### config.mk
export PLATFORM = asap7
export DESIGN_NAME = mem_ctrl_ws
export DESIGN_NICKNAME = d
export VERILOG_FILES = /design/src/rtl/mem_ctrl_ws.sv
export SDC_FILE = /design/constraint.sdc
export NUM_CORES = 1
export LEC_CHECK = 0
export BUFFER_PORTS_ARGS = -buffer_cell BUFx2_ASAP7_75t_R
export CAP_MARGIN = 20
export CORE_ASPECT_RATIO = 1.2
export CORE_MARGIN = 1.5
export CORE_UTILIZATION = 30
export CORNER = BC
export CTS_BUF_LIST = BUFx8_ASAP7_75t_R
export CTS_CLUSTER_DIAMETER = 20
export CTS_CLUSTER_SIZE = 16
export DETAILED_ROUTE_END_ITERATION = 7
export REMOVE_ABC_BUFFERS = 1
export SYNTH_ARGS = -nofsm -noshare
export SYNTH_HDL_FRONTEND = slang
export SYNTH_SLANG_ARGS = --single-unit
### constraint.sdc
# times in ps, capacitances in fF
create_clock -name clk -period 220 [get_ports clk]
set_clock_uncertainty 15 [all_clocks]
set_input_delay 66 -clock clk [delete_from_list [all_inputs] [get_ports clk]]
set_output_delay 66 -clock clk [all_outputs]
set_load 1 [all_outputs]
### src/rtl/mem_ctrl_ws.sv
// mem_ctrl_ws: wait-state memory controller between the Beta CPU data port
// and a synchronous single-port RAM. It takes one CPU request at a time
// under a Valid/Ready handshake. Each access drives the RAM for one cycle,
// latches read data in the next cycle, and then holds the controller busy
// for WAIT_CYCLES idle cycles. A word address at or above MEMDEPTH is never
// sent to the RAM. Instead it is reported on Err.
//
// Ports:
//   clk, rst              clock, synchronous active-high reset
//   Valid, RW             CPU request strobe and direction (1 = read)
//   Addr_in, Wdata_in     CPU word address and write data
//   Be_in                 CPU byte-lane enables (writes only)
//   Ready                 controller idle; last result is valid
//   Rdata                 last read result, held until the next read completes
//   Err                   last request was out of range
//   Addr, rdEn, wrEn      RAM address and one-cycle enables
//   Ram_wdata, Ram_be     RAM write data and byte-lane write enables
//   Ram_rdata             RAM read data, valid the cycle after rdEn

`timescale 1ns/1ps

module mem_ctrl_ws #(
    parameter int DWIDTH      = 32,
    parameter int AWIDTH      = 8,
    parameter int MEMDEPTH    = 256,
    parameter int WAIT_CYCLES = 2
) (
    input  logic                  clk,
    input  logic                  rst,
    input  logic                  Valid,
    input  logic                  RW,
    input  logic [AWIDTH-1:0]     Addr_in,
    input  logic [DWIDTH-1:0]     Wdata_in,
    input  logic [DWIDTH/8-1:0]   Be_in,
    output logic                  Ready,
    output logic [DWIDTH-1:0]     Rdata,
    output logic                  Err,
    output logic [AWIDTH-1:0]     Addr,
    output logic                  rdEn,
    output logic                  wrEn,
    output logic [DWIDTH-1:0]     Ram_wdata,
    output logic [DWIDTH/8-1:0]   Ram_be,
    input  logic [DWIDTH-1:0]     Ram_rdata
);

    // The counter is loaded with one less than the wait count. Its zero
    // cycle is then the last WAIT cycle.
    localparam logic [7:0] WAIT_LOAD = (WAIT_CYCLES > 0) ? 8'(WAIT_CYCLES - 1) : 8'd0;

    // One extra bit lets MEMDEPTH == 2**AWIDTH compare correctly.
    localparam logic [AWIDTH:0] DEPTH_LIMIT = (AWIDTH+1)'(MEMDEPTH);

    typedef enum logic [2:0] {
        IDLE,
        ACCESS,
        LATCH,
        WAIT,
        ERROR
    } state_t;

    state_t              state, state_n;
    logic                rw_q, rw_n;
    logic [7:0]          wait_cnt, wait_cnt_n;
    logic                ready_n;
    logic [DWIDTH-1:0]   rdata_n;
    logic                err_n;
    logic [AWIDTH-1:0]   addr_n;
    logic                rd_en_n, wr_en_n;
    logic [DWIDTH-1:0]   wdata_n;
    logic [DWIDTH/8-1:0] be_n;

    // Next-state and next-output logic. Every output is registered, so this
    // block computes the value each register takes at the coming edge. The
    // RAM enables default to 0, which makes them one-cycle pulses.
    always_comb begin
        state_n    = state;
        rw_n       = rw_q;
        wait_cnt_n = wait_cnt;
        ready_n    = Ready;
        rdata_n    = Rdata;
        err_n      = Err;
        addr_n     = Addr;
        rd_en_n    = 1'b0;
        wr_en_n    = 1'b0;
        wdata_n    = Ram_wdata;
        be_n       = Ram_be;

        case (state)
            IDLE: begin
                if (Valid && Ready) begin
                    addr_n  = Addr_in;
                    rw_n    = RW;
                    wdata_n = Wdata_in;
                    be_n    = Be_in;
                    err_n   = 1'b0;
                    ready_n = 1'b0;
                    if ({1'b0, Addr_in} >= DEPTH_LIMIT) begin
                        state_n = ERROR;
                    end else begin
                        state_n = ACCESS;
                        rd_en_n = RW;
                        wr_en_n = ~RW;
                    end
                end
            end
            ACCESS: begin
                state_n = LATCH;
            end
            LATCH: begin
                // The RAM presents read data during this cycle.
                if (rw_q) begin
                    rdata_n = Ram_rdata;
                end
                if (WAIT_CYCLES == 0) begin
                    state_n = IDLE;
                    ready_n = 1'b1;
                end else begin
                    state_n    = WAIT;
                    wait_cnt_n = WAIT_LOAD;
                end
            end
            WAIT: begin
                if (wait_cnt == 8'd0) begin
                    state_n = IDLE;
                    ready_n = 1'b1;
                end else begin
                    wait_cnt_n = wait_cnt - 8'd1;
                end
            end
            ERROR: begin
                state_n = IDLE;
                ready_n = 1'b1;
                err_n   = 1'b1;
            end
            default: begin
                state_n = IDLE;
                ready_n = 1'b1;
            end
        endcase
    end

    // State and output registers. Reset drops any in-flight request and
    // clears every RAM-facing register. As a result, no enable survives the
    // reset edge.
    always_ff @(posedge clk) begin
        if (rst) begin
            state     <= IDLE;
            rw_q      <= 1'b0;
            wait_cnt  <= 8'd0;
            Ready     <= 1'b1;
            Rdata     <= '0;
            Err       <= 1'b0;
            Addr      <= '0;
            rdEn      <= 1'b0;
            wrEn      <= 1'b0;
            Ram_wdata <= '0;
            Ram_be    <= '0;
        end else begin
            state     <= state_n;
            rw_q      <= rw_n;
            wait_cnt  <= wait_cnt_n;
            Ready     <= ready_n;
            Rdata     <= rdata_n;
            Err       <= err_n;
            Addr      <= addr_n;
            rdEn      <= rd_en_n;
            wrEn      <= wr_en_n;
            Ram_wdata <= wdata_n;
            Ram_be    <= be_n;
        end
    end

endmodule

==> results.yml <==
run_status:
  status: "finished clean"
detailed_routing:
  num_vias: 4007
  drtIter0Drc: 64
  dr.pass1.iters: 4
  drc: 0
  ant_nets: 0
  viasPerCell: 5.875
  detail_route.wl_per_cell_um: 1.870
  drt-total-wl_um: 1275
clock_network:
  numCtsBuffers: 9
  cts_max_level: 3
  clk_path_buf_depth: 2
  cts_resized: 0
  clockRootBuffer: "BUFx8"
  worstSkewPairLatency_ps: 42
  cts_setup_buffers: 0
  hold_buffers: 0
  cts_tree: "built"
  clk_pin_slew_worst_paths_ps: 14
  cts_sinks: 90
timing:
  rsz0062_at_grt: "false"
  fmax_ghz: 5.233
  slew_viol_final: 0
  relSlewSlack: 0.7801
  setup_violations: 0
  tightest_slew_ps: 70.37
  hold_ws_ps: 22.27
  hold_viol_final: 0
  setup_tns_ps: 0
  fin_crit_ps: 191.1
  fin_crit_sh: 0.8686
synthesis:
  synth_area_leaders: "DFFHQNx1 (48%), OA211x2 (17%), OR2x2 (7.4%)"
  syn_avg_cell_area_um2: 0.1301
  seq_area_frac_synth: 0.4848
  ys_seq_elements: 90
  yosys.area.top_type: "DFFHQNx1"
  synthFlopType: "DFFHQNx1"
  synthArstFlopShare: 0
  synth.top_cell.area_share: 0.4848
  synth.cell_area_um2: 54.14
  synthCells: 416
  ys_types: 31
  ys.warnings.count: 1
cells_and_area:
  stdcell_area_um2: 70.06
  diodes: 0
  fill_cells: 904
  final_cells: 682
  nets: 649
  drive_above_1_share: 0.5767
  syn2layout_area_growth_pct: 29.41
power_and_ir_drop:
  p_int_mw: 1.113
  seq_power_share: 0.480
  powerDensity_nw_per_um2: 21460
  peakVddDrop_uv: 4938
  p_comb_frac: 0.205
  p_leak_nw: 45.18
  p_sw_uw: 390.3
  swShare: 0.2596
  p_clk_frac: 0.315
setup_path:
  start_kind: "flip-flop"
  rr_worst_depth: 5
  crit_required_ps: 139
  critPathKind: "reg -> out"
  cp_max_fo: 3
  cp.arrival_ps: 110
  end_kind: "output port"
floorplan:
  die_area_um2: 270.4
  io_pins: 160
  fp-row-count: 54
  die_x_um: 15.26
  die_height_um: 17.71
  initial_core_util: 0.3042
  core_area_um2: 177.9
min_path:
  holdPathStages: 2
  holdCritPathClass: "in -> reg"
global_routing:
  overflow: 0
  grt_pass1_vias: 3975
  grt_max_degree: 47
  grt_pass1_wl_um: 1965
  grt_util_all_layers: 0.05687
place:
  dp.cells: 666
  dpl.hpwl_um: 969.6
  portBuffers: 158
  gp_congestion: 0.5350
  place_area_um2: 67.68
job:
  maxCapViolations: 0
==> path summary, 6_finish.rpt <==
kind / startpoint / end / slack (ps)
setup / recovery: Ready$_SDFFE_PP1P_ / Ready / 29
hold / removal: RW / rdEn$_SDFF_PP0_ / 22
setup reg to reg: state[0]$_SDFFE_PP0P_ / Rdata[20]$_SDFFE_PP0P_ / 30
hold reg to reg: wait_cnt[7]$_SDFFE_PP0P_ / wait_cnt[7]$_SDFFE_PP0P_ / 24
==> sequential cells by signal, summed over array words and instances, names as in the netlist, 2 cells and up <==
signal     count
Addr           8
Ram_be         4
Ram_wdata     32
Rdata         32
state          2
wait_cnt       8
==> critical path: stages (launching register included) <==
cell and delay (ps):
DFFHQNx1 42, INVx1 12, BUFx2 15
==> per-stage QoR <==
step                worst slack [ps]    util  total power [mW]
CTS                            26.33  0.3937             1.523
global placement               9.599  0.3804             1.050
global route                   24.46  0.3937             1.551
detailed placement             7.956  0.3804             1.054
finish                         28.92  0.3937             1.503
floorplan                     -87.49       -            0.9318
==> layout by cell type (no fill, tap or decap), types with 4 or more instances in the layout <==
cell type / instances
BUFx6f: 5
DFFHQNx1: 90
NAND2x1: 36
BUFx3: 12
AND3x1: 5
OA211x2: 80
OA21x2: 6
BUFx2: 158
AND4x1: 4
INVx1: 88
OR2x2: 46
BUFx8: 11
==> cells in the mapped netlist (2+ instances only) <==
library cell,n
AND3x1,5
AND2x2,2
OA21x2,6
OR4x1,2
NAND2x1,36
BUFx3,9
INVx1,88
BUFx2,20
NOR2x1,3
AOI211x1,3
OR3x1,4
OA211x2,80
BUFx6f,2
DFFHQNx1,90
AO21x1,2
OR2x2,46
AND4x1,4
==> cell type report <==
| cell class | instances | area [um^2] | share of cell area |
|---|---|---|---|
| clock buffers | 11 | 1.925 | 0.02747 |
| clock inverters | 5 | 0.4520 | 0.006452 |
| inverters | 89 | 3.922 | 0.05598 |
| multi-input cells | 203 | 21.02 | 0.3001 |
| flip-flops and latches | 90 | 26.24 | 0.3746 |
| well taps | 108 | 3.149 | 0.04495 |
| tie cells | 1 | 0.04374 | 0.0006243 |
| repair buffers | 175 | 13.30 | 0.1898 |
==> per-layer routing <==
layer	vias to the layer above	part of all wire	track usage	wire length [um]
M7	-	0	0	0
M6	0	0	0	0
M5	0	0.089	0.03694	114
M4	122	0.085	0.02110	108
M3	246	0.45	0.1059	571
M2	1995	0.38	0.1166	480
M1	1644	-	-	-
==> power groups by stage <==
stage	clock (mW)	sequential [mW]	combinational, mW
finish	0.473	0.722	0.308
global route	0.502	0.723	0.326
CTS	0.488	0.722	0.313
detailed placement	0	0.742	0.311
global placement	0	0.742	0.308
floorplan	0	0.744	0.188
==> kinds of logic (layout without fill, tap and decap cells) <==
logic type             count (synthesis)  count (layout)  synth area share
AND/OR/NAND/NOR                      106             106            0.1761
XOR/XNOR                               1               1          0.002963
flip-flops                            90              90            0.4848
AO/OA/AOI/OAI                         96              96            0.2090
buffers and inverters                122             280            0.1263
other                                  1               1         0.0008080
Note: power is estimated with default switching activity, not from simulation.
